File: src/rtl/router_pkg.sv
// Shared types and constants for the router destination-side read scheduler.
package router_pkg;

  localparam int NUM_DEST    = 3;
  localparam int LEN_MSB     = 7;
  localparam int LEN_LSB     = 2;
  localparam int BEAT_DATA_W = 8;

  typedef enum logic [1:0] {
    IDLE,
    ACTIVE,
    ABORT
  } sched_state_e;

  typedef struct packed {
    logic [BEAT_DATA_W-1:0] data;
    logic                   sop;
    logic                   eop;
    logic                   err;
    logic [1:0]             src;
  } beat_t;

  // Round-robin pick: first requesting port after 'last', wrapping mod NUM_DEST.
  function automatic logic [1:0] rr_pick(input logic [1:0] last,
                                         input logic [NUM_DEST-1:0] req);
    logic [1:0] pick;
    logic [1:0] idx;
    pick = last;
    for (int k = NUM_DEST; k >= 1; k--) begin
      idx = 2'((int'(last) + k) % NUM_DEST);
      if (req[idx]) pick = idx;
    end
    return pick;
  endfunction

endpackage

File: src/rtl/router_skid_buf.sv
// Two-entry beat buffer; head is forced to zero while empty so idle outputs read as 0.
module router_skid_buf #(
  parameter int W = 13
) (
  input  logic         clk,
  input  logic         reset,
  input  logic         push,
  input  logic [W-1:0] push_data,
  input  logic         pop,
  output logic [W-1:0] head,
  output logic [1:0]   occ
);

  logic [W-1:0] mem [2];
  logic         wr_ptr;
  logic         rd_ptr;
  logic [1:0]   cnt;

  always_ff @(posedge clk) begin
    if (reset) begin
      mem[0] <= '0;
      mem[1] <= '0;
      wr_ptr <= 1'b0;
      rd_ptr <= 1'b0;
      cnt    <= 2'd0;
    end else begin
      if (push) begin
        mem[wr_ptr] <= push_data;
        wr_ptr      <= ~wr_ptr;
      end
      if (pop) rd_ptr <= ~rd_ptr;
      cnt <= cnt + 2'(push) - 2'(pop);
    end
  end

  assign head = (cnt != 2'd0) ? mem[rd_ptr] : '0;
  assign occ  = cnt;

endmodule

File: src/rtl/router_read_sched.sv
// Round-robin read scheduler draining one whole packet at a time from three
// destination FIFOs into a single framed stream with parity check and stall abort.
//
// state  | meaning
// IDLE   | no packet owned; grant next valid port round-robin
// ACTIVE | reading granted port until byte number 'total' is captured
// ABORT  | granted port stalled too long; emit one error eop beat
module router_read_sched
  import router_pkg::*;
#(
  parameter int DATA_W    = 8,
  parameter int STALL_MAX = 30
) (
  input  logic              clk,
  input  logic              reset,
  input  logic              valid_out_0,
  input  logic              valid_out_1,
  input  logic              valid_out_2,
  input  logic [DATA_W-1:0] data_out_0,
  input  logic [DATA_W-1:0] data_out_1,
  input  logic [DATA_W-1:0] data_out_2,
  output logic              read_enb_0,
  output logic              read_enb_1,
  output logic              read_enb_2,
  output logic [DATA_W-1:0] m_data,
  output logic              m_valid,
  input  logic              m_ready,
  output logic              m_sop,
  output logic              m_eop,
  output logic [1:0]        m_src,
  output logic              m_err
);

  localparam int TW = $clog2(STALL_MAX + 1);
  localparam int BW = DATA_W + 5;

  sched_state_e        state, state_nx;
  logic [1:0]          grant, last_grant;
  logic [6:0]          issued, rx_cnt, total, limit, hdr_total;
  logic                hdr_seen, inflight;
  logic [DATA_W-1:0]   parity, cap_data;
  logic [TW-1:0]       stall_tmr;
  logic [NUM_DEST-1:0] vo;
  logic                vo_g, space, first, last, stalling;
  logic                rd_en, push, pop, end_pkt;
  logic [BW-1:0]       push_data, head;
  logic [1:0]          occ;

  assign vo = {valid_out_2, valid_out_1, valid_out_0};

  always_comb begin
    vo_g     = 1'b0;
    cap_data = '0;
    case (grant)
      2'd0:    begin vo_g = valid_out_0; cap_data = data_out_0; end
      2'd1:    begin vo_g = valid_out_1; cap_data = data_out_1; end
      2'd2:    begin vo_g = valid_out_2; cap_data = data_out_2; end
      default: ;
    endcase
  end

  assign pop       = m_valid && m_ready;
  assign space     = (3'(occ) + 3'(inflight) - 3'(pop)) < 3'd2;
  assign limit     = hdr_seen ? total : 7'd2;
  assign hdr_total = 7'(cap_data[LEN_MSB:LEN_LSB]) + 7'd2;
  assign first     = (rx_cnt == 7'd0);
  assign last      = inflight && !first && ((rx_cnt + 7'd1) == total);
  // Stall only counts while nothing is in flight and the packet is unfinished.
  assign stalling  = !vo_g && !inflight && (issued < limit);

  always_comb begin
    state_nx  = state;
    rd_en     = 1'b0;
    push      = 1'b0;
    push_data = '0;
    end_pkt   = 1'b0;
    case (state)
      IDLE: begin
        if (|vo) state_nx = ACTIVE;
      end
      ACTIVE: begin
        rd_en = space && vo_g && (issued < limit);
        if (inflight) begin
          push      = 1'b1;
          push_data = {cap_data, first, last, last && (parity != cap_data), grant};
        end
        if (last) begin
          state_nx = IDLE;
          end_pkt  = 1'b1;
        end else if (stalling && stall_tmr == TW'(1)) begin
          state_nx = ABORT;
        end
      end
      ABORT: begin
        if (space) begin
          push      = 1'b1;
          push_data = {{DATA_W{1'b0}}, 1'b0, 1'b1, 1'b1, grant};
          state_nx  = IDLE;
          end_pkt   = 1'b1;
        end
      end
      default: state_nx = IDLE;
    endcase
  end

  always_ff @(posedge clk) begin
    if (reset) begin
      state      <= IDLE;
      grant      <= 2'd0;
      last_grant <= 2'd2;
      issued     <= 7'd0;
      rx_cnt     <= 7'd0;
      total      <= 7'd0;
      hdr_seen   <= 1'b0;
      inflight   <= 1'b0;
      parity     <= '0;
      stall_tmr  <= TW'(STALL_MAX);
    end else begin
      state    <= state_nx;
      inflight <= rd_en;
      if (rd_en) issued <= issued + 7'd1;
      if (end_pkt) last_grant <= grant;
      case (state)
        IDLE: begin
          if (|vo) begin
            grant     <= rr_pick(last_grant, vo);
            issued    <= 7'd0;
            rx_cnt    <= 7'd0;
            hdr_seen  <= 1'b0;
            stall_tmr <= TW'(STALL_MAX);
          end
        end
        ACTIVE: begin
          if (inflight) begin
            rx_cnt <= rx_cnt + 7'd1;
            if (first) begin
              total    <= hdr_total;
              hdr_seen <= 1'b1;
              parity   <= cap_data;
            end else begin
              parity <= parity ^ cap_data;
            end
          end
          if (!stalling)                stall_tmr <= TW'(STALL_MAX);
          else if (stall_tmr != TW'(1)) stall_tmr <= stall_tmr - TW'(1);
        end
        default: ;
      endcase
    end
  end

  router_skid_buf #(.W(BW)) u_buf (
    .clk       (clk),
    .reset     (reset),
    .push      (push),
    .push_data (push_data),
    .pop       (pop),
    .head      (head),
    .occ       (occ)
  );

  assign m_valid = (occ != 2'd0);
  assign {m_data, m_sop, m_eop, m_err, m_src} = head;

  assign read_enb_0 = rd_en && (grant == 2'd0);
  assign read_enb_1 = rd_en && (grant == 2'd1);
  assign read_enb_2 = rd_en && (grant == 2'd2);

endmodule

File: config.mk
export PLATFORM = ihp-sg13g2
export DESIGN_NAME = router_read_sched
export DESIGN_NICKNAME = d
export VERILOG_FILES = /design/src/rtl/router_pkg.sv /design/src/rtl/router_skid_buf.sv /design/src/rtl/router_read_sched.sv
export SDC_FILE = /design/constraint.sdc
export NUM_CORES = 1
export LEC_CHECK = 0
export ABC_AREA = 1
export CORE_MARGIN = 20
export CORE_UTILIZATION = 65
export CTS_BUF_LIST = sg13g2_buf_16
export CTS_CLUSTER_SIZE = 7
export DETAILED_ROUTE_END_ITERATION = 6
export DONT_BUFFER_PORTS = 1
export GPL_ROUTABILITY_DRIVEN = 0
export PLACE_DENSITY = 0.84
export SETUP_SLACK_MARGIN = 0.2
export SKIP_LAST_GASP = 1
export SYNTH_ARGS = -nofsm -noshare
export SYNTH_HDL_FRONTEND = slang
export SYNTH_SLANG_ARGS = --single-unit
File: constraint.sdc
create_clock -name clk -period 3.7 [get_ports clk]
set_input_delay 0.37 -clock clk [delete_from_list [all_inputs] [get_ports clk]]
set_output_delay 0.37 -clock clk [all_outputs]
set_load 0.01 [all_outputs]
[Yosys cells after proc, flatten, opt, wreduce, memory -nomap -nowiden]
Memory sizes are Yosys's and may differ from the RTL's. A register that Yosys moved wholly into a read port is not among the register bits.
Index checks and enable logic that the tools add are counted.
Widths: inputs -> output; s select.
Word-level totals
  output and inout bits: 17
  register bits: 46
  RAM bits: 26
  word-level logic and storage cells: 131
  memories: 1
  input bits: 30
Cells by class
  mux-type cells: 52
  bitwise logic cells: 3
  eq/ne operators: 14
  div/mod/pow operators: 3
  order comparisons: 5
  add/subtract/negate cells: 11
  reduce and logical (&&, ||, !) cells: 29
Memory list
  u_buf.mem: words 2, bits a word 13, rd ports 1, clocked after Yosys merged registers in 1, wr ports 2, RTL line router_skid_buf.sv:14  | logic [W-1:0] mem [2];
Operators with widths (number)
  $mod 32x3->32 const B: 3
  $mux 7: 6
  $mux 13: 3
  $pmux 13 s2: 1
  $pmux 8 s3: 1
  $mux 1: 19
  $mux 5: 3
  $add 7x1->7 const B: 2
  $mux 2: 7
  $pmux 7 s2: 1
  $reduce_or 13->1: 1
  $logic_and 1x1->1: 12
  $reduce_and 3->1: 4
  $pmux 5 s2: 1
  $lt 2x3->1 const B: 3
  $mux 8: 1
  $ne 2x2->1 const B: 4
  $ne 8x8->1: 1
  $xor 8x8->8: 1
  $add 6x2->7 const B: 1
  $eq 7x7->1: 1
  $logic_not 7->1: 1
  $lt 7x7->1: 1
  $add 2x2->3 const B: 2
  other kinds (24): 37

[Logic depth before layout (Yosys ltp)]
Gate-level depths: netlist of run 1.
  depth in word-level cells: 11
  mapped depth: 15
  depth with buffers taken out: 15

[Hierarchy]
From an unflattened synthesis of run 1, not the netlist that was laid out.
Second synthesis, totals
  cell total of the unflattened synthesis: 565
  area, all modules: 7756.2 µm²
Modules (own cells, without submodules)
  router_read_sched: seq. area each 2057.5 µm², times used 1, area an instance 5034.6 µm², cells an instance 390
  router_skid_buf: seq. area each 1518.7 µm², times used 1, area an instance 2721.6 µm², cells an instance 175

[Least setup slack after synthesis of run 1]
No wires, ideal clock.
  path kind: input to register
  from: input port m_ready
  to: register issued[5]
  library setup time: 0.121 ns
  data required time: 3.579 ns
  slack: 2.249 ns
  arrival: 1.330 ns
  path buffers: 0
  cell stages on the path: 10
  cell sequence: inv_1 nor2_2 nand2b_2 nand2_1 nand2_2 nor2_2 nand4_1 nor4_2 a21oi_1 nor2_1
On the way
  word-level cells in the longest chain between the ends: 9
Ends and longest elaborated chain
  start: declaration: RTL line router_read_sched.sv:27  | input logic m_ready,
  $logic_and 1x1->1 (*): RTL line router_read_sched.sv:62  | assign pop = m_valid && m_ready;
  $sub 3x1->3 (*): RTL line router_read_sched.sv:63  | assign space = (3'(occ) + 3'(inflight) - 3'(pop)) < 3'd2;
  $lt 3x2->1 (*): RTL line router_read_sched.sv:63
  $logic_and 1x1->1 (*) (2 in series): RTL line router_read_sched.sv:82  | rd_en = space && vo_g && (issued < limit);
  $mux 1 (*): RTL line router_read_sched.sv:77  | case (state)
  $mux 7 (*): RTL line router_read_sched.sv:121  | if (rd_en) issued <= issued + 7'd1;
  $mux 7: RTL line router_read_sched.sv:125  | if (|vo) begin
  $mux 7 (*): RTL line router_read_sched.sv:123  | case (state)
  end signal: assignment: RTL line router_read_sched.sv:121
  end: declaration: RTL line router_read_sched.sv:39  | logic [6:0] issued, rx_cnt, total, limit, hdr_total;
Every way passes the cells marked *; elsewhere a longest branch is shown, timed or not.
A chain may end at the register's enable or synchronous reset.

==> results_dict.tcl, run 1 <==
set metrics [dict create \
    status "finished with violations" \
    violations "fanout limit" \
    drv_fanout 1 \
    synth_area_per_cell_sq_um 13.9 \
    grt_overflow_total 0 \
    path_class "reg2reg" \
    r2r_setup_slack_ns 1.94 \
    port_buffers 0 \
    initial_utilization 0.688 \
    min_period_ns 1.76 \
    layout_commonest_cell "nand2_1" \
    p_int_uw 1780 \
    setup_viol 0 \
    cts_tree "built" \
    grt_pass1_vias 3577 \
    dr_total_vias 3730 \
    clock_path_buffers 2 \
    critPathLaunchType "register" \
    grt_pass1_wl_mm 22.3 \
    timing.rr.end "u_buf.mem[1][2]" \
    final_nets 660 \
    dpl_cell_area_sq_mm 0.00805 \
    power_uw 2130 \
    worst_pin_slew_ns 0.407 \
    cts_max_level 4 \
    crit_start "grant[1]" \
    ys_seq_elements 73 \
    route.detailed.drc 0 \
    use_metal3 0.124 \
    ios 47 \
    layout-drive-gt1-share 0.0598 \
    die_x_um 148 \
    final-max-slew-violation-count 0 \
    gr-usage-all-layers 0.0901 \
    cp-endpoint "u_buf.mem[1][2]" \
    metal4_usage 0.000428 \
    timing.final.hold_violations 0 \
    end_kind "register" \
    fmax_ghz 0.570 \
    drt-initial-drc-count 252 \
    core_area_sq_mm 0.0110 \
    clockRootBuffer "buf_16" \
    slew_headroom 0.838 \
    worstHoldPathType "in2reg" \
    ant_nets 0 \
    critPathMaxStageDelay_ns 0.25 \
    cp.depth 11 \
    tns_ns 0 \
    peakVddDrop_uv 3200 \
    r2r_cells 11 \
    layout_setup_ws_ns 1.94 \
    cts_resized 0 \
    num_rows 27 \
    worst_clock_skew_ns 0.0138 \
    rsz0062_at_grt "false" \
    clk_pin_slew_worst_paths_ns 0.02 \
    min_period_over_period 0.474 \
    dieArea_sq_mm 0.0218 \
    chipHeight_um 148 \
    wl_mm 13.9 \
    worstPathMaxFanout 7 \
    area_delta_synth_final_pct 17.4 \
    synth_area_leaders "dfrbpq_1 47%, nand2_1 8.7%, o21ai_1 6.9%, inv_1 5.6%, a21oi_1 5.5%" \
    timing.hold.ws_ns 0.221 \
    diodes 0 \
    ctsHoldBuffers 0 \
    nWellTaps 0 \
    cp.required_ns 3.78 \
    worstPathArrival_ns 1.84 \
    wl_per_cell_um 22.0 \
    powerDensity_mw_per_mm2 241 \
    yosysSeqAreaShare 0.474 \
    mostFrequentLayoutCells "90 x nand2_1, 85 x inv_1, 73 x dfrbpq_1, 73 x tiehi, 57 x o21ai_1" \
    r2r-start "grant[1]" \
    leakage_uw 0.193 \
    gr-max-usage-layer "Metal2" \
    grt_max_degree 33 \
    cts_made_buffers 17 \
    clock_sinks 73 \
    cp_top_family "simple AND/OR/NAND/NOR gates" \
    dp_hpwl_mm 10.5 \
    synthesis.area_sq_mm 0.00755 \
    design_area_sq_mm 0.00886 \
    yosys_warnings 1 \
    clk_latency_ns 0.22 \
    crit_slowest_cell "dfrbpq_1" \
    drv_cap 0 \
    seqPwrFrac 0.511 \
    post-cts-setup-buffers 0 \
    synth_cell_types 29 \
    yosys.area.top_type "dfrbpq_1" \
    switchingPower_uw 350 \
    switching_share 0.164 \
    p_clk_frac 0.437 \
    via_per_inst 5.87 \
    path_cells "inv_4 -> nor2_2 -> buf_1 -> nand2_1 -> nand3_1 -> xnor2_1 -> nand2_1 -> nor4_1 -> nand4_1 -> nand3_1 -> o21ai_1" \
    place_ws_ns 1.94 \
    synth_top_area_frac 0.474 \
    drt_pre_antenna_iters 5 \
    antenna_found_initial 0 \
    netlist_instances 541 \
    grt_use_metal2 0.253 \
    worst-path-buf-inv 2 \
    combinationalPowerShare 0.051 \
]
## logic make-up (layout without fill, tap and decap cells)
| family | after synthesis | after routing | synth area share |
|---|---|---|---|
| other cells | 1 | 73 | 0.000962 |
| compound gates | 118 | 118 | 0.149 |
| xor+xnor | 22 | 22 | 0.0423 |
| buf+inv | 99 | 121 | 0.0784 |
| simple gates | 228 | 228 | 0.256 |
| flops | 73 | 73 | 0.474 |
## stage by stage
step | util | std cells
floorplan | - | 613
global placement | 0.733 | 611
detailed placement | 0.733 | 611
CTS | 0.807 | 635
global route | 0.807 | 635
finish | 0.807 | 635
## synthesized netlist by cell type (all sizes together)
| library cell | count |
|---|---|
| tiehi | 1 |
| nor2 | 49 |
| nor4 | 3 |
| a21oi | 46 |
| nand3 | 22 |
| inv | 80 |
| xor2 | 5 |
| and2 | 6 |
| o21ai | 57 |
| a221oi | 7 |
| nor3 | 25 |
| nand2 | 97 |
| dfrbpq | 73 |
| nor2b | 11 |
| nand4 | 3 |
| nand2b | 3 |
| nand3b | 2 |
| xnor2 | 17 |
| a22oi | 8 |
| and3 | 5 |
| or2 | 2 |
| buf | 19 |
## worst reg2reg max path, stage by stage (launching register included)
cell and delay, ns:
dfrbpq_1 0.25, inv_4 0.07, nor2_2 0.10, buf_1 0.22, nand2_1 0.09, nand3_1 0.13
xnor2_1 0.12, nand2_1 0.07, nor4_1 0.16, nand4_1 0.22, nand3_1 0.13, o21ai_1 0.09
## area by class of cell
cell class / instances / area [sq um]
tie: 73 / 530
fill: 415 / 2120
timing repair buffer: 17 / 123
clock buffer: 17 / 771
clock inverter: 7 / 38.1
inverter: 80 / 446
sequential: 73 / 3580
multi-input combinational: 368 / 3370
## power by group through the flow
stage	clock network (uW)	logic [uW]	registers, uW
6_report	932	109	1090
5_1_grt	975	124	1090
4_1_cts	941	106	1090
3_5_place_dp	0	105	1100
3_3_place_gp	0	103	1100
2_1_floorplan	0	85.1	1090
## flip-flops by register name, indices dropped and copies added (netlist names), named ones only
name,count
u_buf.mem,26
total,7
u_buf.rd_ptr,1
last_grant,2
hdr_seen,1
issued,7
stall_tmr,5
state,2
u_buf.wr_ptr,1
rx_cnt,7
grant,2
parity,8
u_buf.occ,2
inflight,1
## how the worst min path moves through the flow
stage	from	to	slack, ns	depth (start not counted)
2_1_floorplan	u_buf.rd_ptr	register	0.26	1
3_3_place_gp	u_buf.mem[1][5]	u_buf.mem[1][5]	0.28	2
3_5_place_dp	u_buf.mem[1][8]	u_buf.mem[1][8]	0.28	2
4_1_cts	reset	u_buf.occ[1]	0.23	1
5_1_grt	reset	parity[5]	0.20	1
6_report	reset	parity[7]	0.22	1
## per-layer routing
layer	share of wire	wire length, um	up-vias
Metal1	-	-	1928
Metal3	0.39	5480	136
Metal5	0	0	-
Metal4	0.045	627	0
Metal2	0.56	7830	1666
Note: power is estimated with default switching activity, not from simulation.
==> run 2, diff against run 1 <==
--- a/config.mk
+++ b/config.mk
@@ -5,15 +5,15 @@
 export SDC_FILE = /design/constraint.sdc
 export NUM_CORES = 1
 export LEC_CHECK = 0
-export ABC_AREA = 1
+export ABC_AREA = 0
 export CORE_MARGIN = 20
-export CORE_UTILIZATION = 65
+export CORE_UTILIZATION = 63
 export CTS_BUF_LIST = sg13g2_buf_16
 export CTS_CLUSTER_SIZE = 7
 export DETAILED_ROUTE_END_ITERATION = 6
 export DONT_BUFFER_PORTS = 1
 export GPL_ROUTABILITY_DRIVEN = 0
-export PLACE_DENSITY = 0.84
+export PLACE_DENSITY = 0.82
 export SETUP_SLACK_MARGIN = 0.2
 export SKIP_LAST_GASP = 1
 export SYNTH_ARGS = -nofsm -noshare
==> constraint.sdc (replaced) <==
create_clock -name clk -period 1.84 [get_ports clk]
set_input_delay 0.184 -clock clk [delete_from_list [all_inputs] [get_ports clk]]
set_output_delay 0.184 -clock clk [all_outputs]
set_load 0.01 [all_outputs]
==> results_dict.tcl, run 2 <==
set metrics [dict create \
    hp-start "reset" \
    tns_ns 0 \
    violations "fanout limit" \
    chipHeight_um 152 \
    via_per_inst 6.04 \
    leakage_uw 0.242 \
    seq_area_sq_mm 0.00358 \
    route.detailed.drc 0 \
    ctsHoldBuffers 0 \
    ys_seq_elements 73 \
    synth_area_per_cell_sq_um 14.8 \
    final-max-slew-violation-count 0 \
    worstPathMaxFanout 7 \
    clockRootBuffer "buf_16" \
    r2r_cells 8 \
    multi_input_area_sq_mm 0.00388 \
    worst_pin_slew_ns 0.384 \
    ant_nets 0 \
    wl_mm 15.3 \
    grt_overflow_total 0 \
    nWellTaps 0 \
    gr-usage-all-layers 0.0923 \
    drt-initial-drc-count 299 \
    netlist_instances 538 \
    min_period_ns 1.64 \
    peakVddDrop_uv 7700 \
    dieArea_sq_mm 0.0232 \
    grt_max_degree 43 \
    largest-register "u_buf.mem" \
    dp_hpwl_mm 11.1 \
    powerDensity_mw_per_mm2 465 \
    end_kind "primary output" \
    drt_pre_antenna_iters 4 \
    drv_cap 0 \
    yosys_warnings 1 \
    path_class "reg2out" \
    min_period_over_period 0.892 \
    yosysMostFrequentCell "dfrbpq_1" \
    dpl_cell_area_sq_mm 0.00826 \
    layout_setup_ws_ns 0.200 \
    port_buffers 0 \
    hold_end "u_buf.wr_ptr" \
    synth_area_leaders "dfrbpq_1 45%, nand2_1 5.9%, nor2_1 4.8%, o21ai_1 4.7%, a21oi_1 4.6%" \
    drv_fanout 1 \
    critPathMaxStageDelay_ns 0.31 \
    cts_made_buffers 17 \
    yosysSeqAreaShare 0.450 \
    grt_pass1_wl_mm 24.7 \
    clock_sinks 73 \
    layout_commonest_cell "tiehi" \
    largestRegisters "u_buf.mem (26), parity (8)" \
    timing.final.hold_violations 0 \
    timing.rr.end "total[5]" \
    cts_max_level 4 \
    synth_common_cells "73 x dfrbpq_1, 65 x nand2_1, 52 x nor2_1" \
    area_delta_synth_final_pct 16.0 \
    worstHoldPathType "in2reg" \
    whs_path_depth 1 \
    status "finished with violations" \
    die_x_um 152 \
    largest_reg_flops 26 \
    wl_per_cell_um 24.5 \
    critPathLaunchType "register" \
    synthesis.area_sq_mm 0.00795 \
    dr_total_vias 3786 \
    rsz0062_at_grt "true" \
    crit_slowest_cell "or4_1" \
    initial_utilization 0.648 \
    grt_pass1_vias 3795 \
    worst_clock_skew_ns 0.0139 \
    layout-drive-gt1-share 0.0558 \
    cts_tree "built" \
    mostFrequentLayoutCells "73 x tiehi, 72 x dfrbpq_1, 65 x nand2_1" \
    clk_pin_slew_worst_paths_ns 0.02 \
    place_ws_ns 0.199 \
    cp.required_ns 1.66 \
    num_rows 29 \
    core_area_sq_mm 0.0123 \
    design_area_sq_mm 0.00921 \
    synth_ff_type "dfrbpq_1" \
    setup_viol 0 \
    diodes 0 \
    fmax_ghz 0.610 \
    r2r_setup_slack_ns 0.23 \
    slew_headroom 0.847 \
    path_cells "nor2b_1 -> a22oi_1 -> or4_1 -> or2_1 -> nor3_2" \
    fillers 538 \
    synth_top_area_frac 0.450 \
    final_nets 652 \
    antenna_found_initial 0 \
    clk_latency_ns 0.22 \
    worstPathArrival_ns 1.46 \
    synth_cell_types 34 \
    ios 47 \
    r2r-start "grant[1]" \
    clock_path_buffers 2 \
    yosys.area.top_type "dfrbpq_1" \
]
-- run 2: report_power, final --
group	internal, uW	total, uW	switching, uW
clock	1340	1880	536
combinational	86.5	225	138
sequential	2170	2180	19.0
-- run 2: logic make-up (layout without fill, tap and decap cells) --
| group | after synthesis | count (layout) | synth area share |
|---|---|---|---|
| AO/OA/AOI/OAI | 113 | 113 | 0.140 |
| XOR/XNOR | 34 | 34 | 0.0621 |
| buffers and inverters | 69 | 86 | 0.0646 |
| flip-flops | 73 | 73 | 0.450 |
| multiplexers | 12 | 12 | 0.0274 |
| other | 1 | 73 | 0.000914 |
| AND/OR/NAND/NOR | 236 | 236 | 0.255 |
-- run 2: layout make-up --
class                      count  area share
multi-input combinational    395       0.421
timing repair buffer          38      0.0311
tie                           73      0.0575
inverter                      24      0.0142
sequential                    73       0.388
clock buffer                  17      0.0837
clock inverter                 7     0.00414
-- run 2: metrics by stage --
| step | util | instances | total power [uW] | hold slack [ns] |
|---|---|---|---|---|
| after floorplan | - | 610 | 2370 | 0.263 |
| after global placement | 0.674 | 589 | 2400 | 0.261 |
| after detailed placement | 0.674 | 589 | 2400 | 0.262 |
| after CTS | 0.742 | 615 | 4280 | 0.0345 |
| after global routing | 0.752 | 627 | 4390 | 0.00444 |
| final | 0.752 | 627 | 4290 | 0.0280 |
-- run 2: how the worst max path moves through the flow --
stage	start	end	slack, ns	depth (start not counted)
3_3_place_gp	grant[0]	u_buf.mem[1][2]	0.28	7
5_1_grt	issued[4]	read_enb_1	0.11	7
6_report	grant[1]	read_enb_0	0.20	5
4_1_cts	issued[4]	read_enb_1	0.20	7
3_5_place_dp	grant[1]	total[5]	0.20	8
2_1_floorplan	issued[4]	issued[5]	0.48	9
-- run 2: worst max-delay path, delay by kind of cell, from the launching register on --
kind             cells  cell delay [ns]
AO/OA/AOI/OAI        1             0.11
flip-flops           1             0.27
AND/OR/NAND/NOR      4             0.85
-- run 2: repair_timing --
action                     CTS  global route
setup buffers                2            12
pin swaps                    2             7
setup endpoints to repair    7            21
resized for setup            3             7
-- run 2: routing by layer --
layer | vias to the layer above | wire (um) | track usage
Metal1 | 1955 | - | -
Metal2 | 1712 | 7990 | 0.237
Metal3 | 117 | 6590 | 0.140
Metal4 | 2 | 767 | 0.00413
Metal5 | - | 2 | 0
==> run 3, diff against run 2 <==
--- a/config.mk
+++ b/config.mk
@@ -14,7 +14,6 @@
 export DONT_BUFFER_PORTS = 1
 export GPL_ROUTABILITY_DRIVEN = 0
 export PLACE_DENSITY = 0.82
-export SETUP_SLACK_MARGIN = 0.2
 export SKIP_LAST_GASP = 1
 export SYNTH_ARGS = -nofsm -noshare
 export SYNTH_HDL_FRONTEND = slang
==> results_dict.tcl, run 3 (synthesis gave the netlist of run 2 again) <==
set metrics [dict create \
    nWellTaps 0 \
    clock_sinks 73 \
    initial_utilization 0.648 \
    drt-initial-drc-count 284 \
    slew_headroom 0.844 \
    final-max-slew-violation-count 0 \
    mostFrequentLayoutCells "73 x dfrbpq_1, 73 x tiehi, 65 x nand2_1" \
    cts_tree "built" \
    grt_pass1_vias 3771 \
    dr_wl_metal3_mm 6.50 \
    critPathLaunchType "register" \
    antenna_found_initial 0 \
    grt_max_degree 43 \
    fmax_ghz 0.588 \
    dieArea_sq_mm 0.0232 \
    whs_path_depth 1 \
    cts_max_level 4 \
    worstHoldPathType "in2reg" \
    cp.required_ns 1.94 \
    fillers 549 \
    worstPathArrival_ns 1.80 \
    peakVddDrop_uv 7660 \
    drt_pre_antenna_iters 5 \
    core_area_sq_mm 0.0123 \
    path_class "reg2reg" \
    setup_viol 0 \
    clk_latency_ns 0.22 \
    route.detailed.drc 0 \
    drv_cap 0 \
    dp_hpwl_mm 11.1 \
    port_buffers 0 \
    largestRegisters "u_buf.mem (26), parity (8)" \
    wl_per_cell_um 24.7 \
    final_nets 639 \
    grt_pass1_wl_mm 24.5 \
    place_ws_ns 0.199 \
    diodes 0 \
    cts_made_buffers 17 \
    clock_path_buffers 2 \
    clockRootBuffer "buf_16" \
    ctsHoldBuffers 0 \
    ios 47 \
    timing.final.hold_violations 0 \
    rsz0062_at_grt "false" \
    chipHeight_um 152 \
    largest_reg_flops 26 \
    dr_total_vias 3792 \
    powerDensity_mw_per_mm2 470 \
    drv_fanout 1 \
    wl_metal2_mm 7.90 \
    layout-drive-gt1-share 0.0407 \
    worst_clock_skew_ns 0.0119 \
    grt_overflow_total 0 \
    min_period_over_period 0.924 \
    min_period_ns 1.70 \
    worstPathMaxFanout 8 \
    metal4_length_um 717 \
    gr-usage-all-layers 0.0917 \
    area_delta_synth_final_pct 14.4 \
    num_rows 29 \
    end_kind "register" \
    clk_pin_slew_worst_paths_ns 0.02 \
    ant_nets 0 \
    violations "fanout limit" \
    dpl_cell_area_sq_mm 0.00826 \
    design_area_sq_mm 0.00909 \
    via_per_inst 6.18 \
    die_x_um 152 \
    largest-register "u_buf.mem" \
    layout_setup_ws_ns 0.140 \
    worst_pin_slew_ns 0.390 \
    wl_mm 15.2 \
    leakage_uw 0.248 \
    status "finished with violations" \
    r2r_cells 8 \
]
==> run 3: path summary, 6_finish.rpt <==
kind,from,end,slack [ns]
worst min-delay path,reset,u_buf.wr_ptr,0.03
worst min register to register,u_buf.mem[0][6],u_buf.mem[0][6],0.28
worst max-delay path,grant[1],total[5],0.14
worst max register to register,grant[1],total[5],0.14
==> run 3: what timing repair did <==
action / CTS / global route
gates resized for setup: 0 / 2
endpoints found under the setup margin: 2 / 4
setup buffers: 0 / 1
pin swaps: 0 / 1
==> run 3: routing by layer <==
| metal | GRT usage | share of wire | vias to the layer above |
|---|---|---|---|
| Metal5 | 0 | 0.0034 | - |
| Metal3 | 0.140 | 0.43 | 130 |
| Metal4 | 0.00236 | 0.047 | 7 |
| Metal2 | 0.236 | 0.52 | 1729 |
| Metal1 | - | - | 1926 |
==> run 3: per-stage QoR <==
| step | instances | setup TNS [ns] | power [uW] | hold WS [ns] | util |
|---|---|---|---|---|---|
| detailed placement | 589 | 0 | 2400 | 0.262 | 0.674 |
| global placement | 589 | 0 | 2400 | 0.261 | 0.674 |
| global route | 614 | 0 | 4380 | 0.00998 | 0.741 |
| finish | 614 | 0 | 4270 | 0.0309 | 0.741 |
| CTS | 613 | -0.0219 | 4280 | 0.0345 | 0.740 |
| floorplan | 610 | 0 | 2370 | 0.263 | - |
==> run 3: layout make-up <==
class	count	area (sq um)	area share
Multi-Input combinational cell	395	3860	0.425
Sequential cell	73	3580	0.393
Clock buffer	17	771	0.0848
Tie cell	73	530	0.0583
Timing Repair Buffer	25	181	0.0200
Inverter	24	131	0.0144
Clock inverter	7	38.1	0.00419
==> run 3: critical path, cell delays in order (launching register included) <==
cell      delay [ns]
dfrbpq_1        0.27
nor2b_1         0.21
buf_1           0.19
a22oi_1         0.23
nor3_2          0.17
nor2b_1         0.18
xor2_1          0.10
o21ai_1         0.12
and2_1          0.10
==> run 3: where the power goes <==
part / switching (uW) / total, uW / internal (uW)
Sequential: 19.1 / 2180 / 2170
Combinational: 134 / 213 / 78.9
Clock: 536 / 1880 / 1340
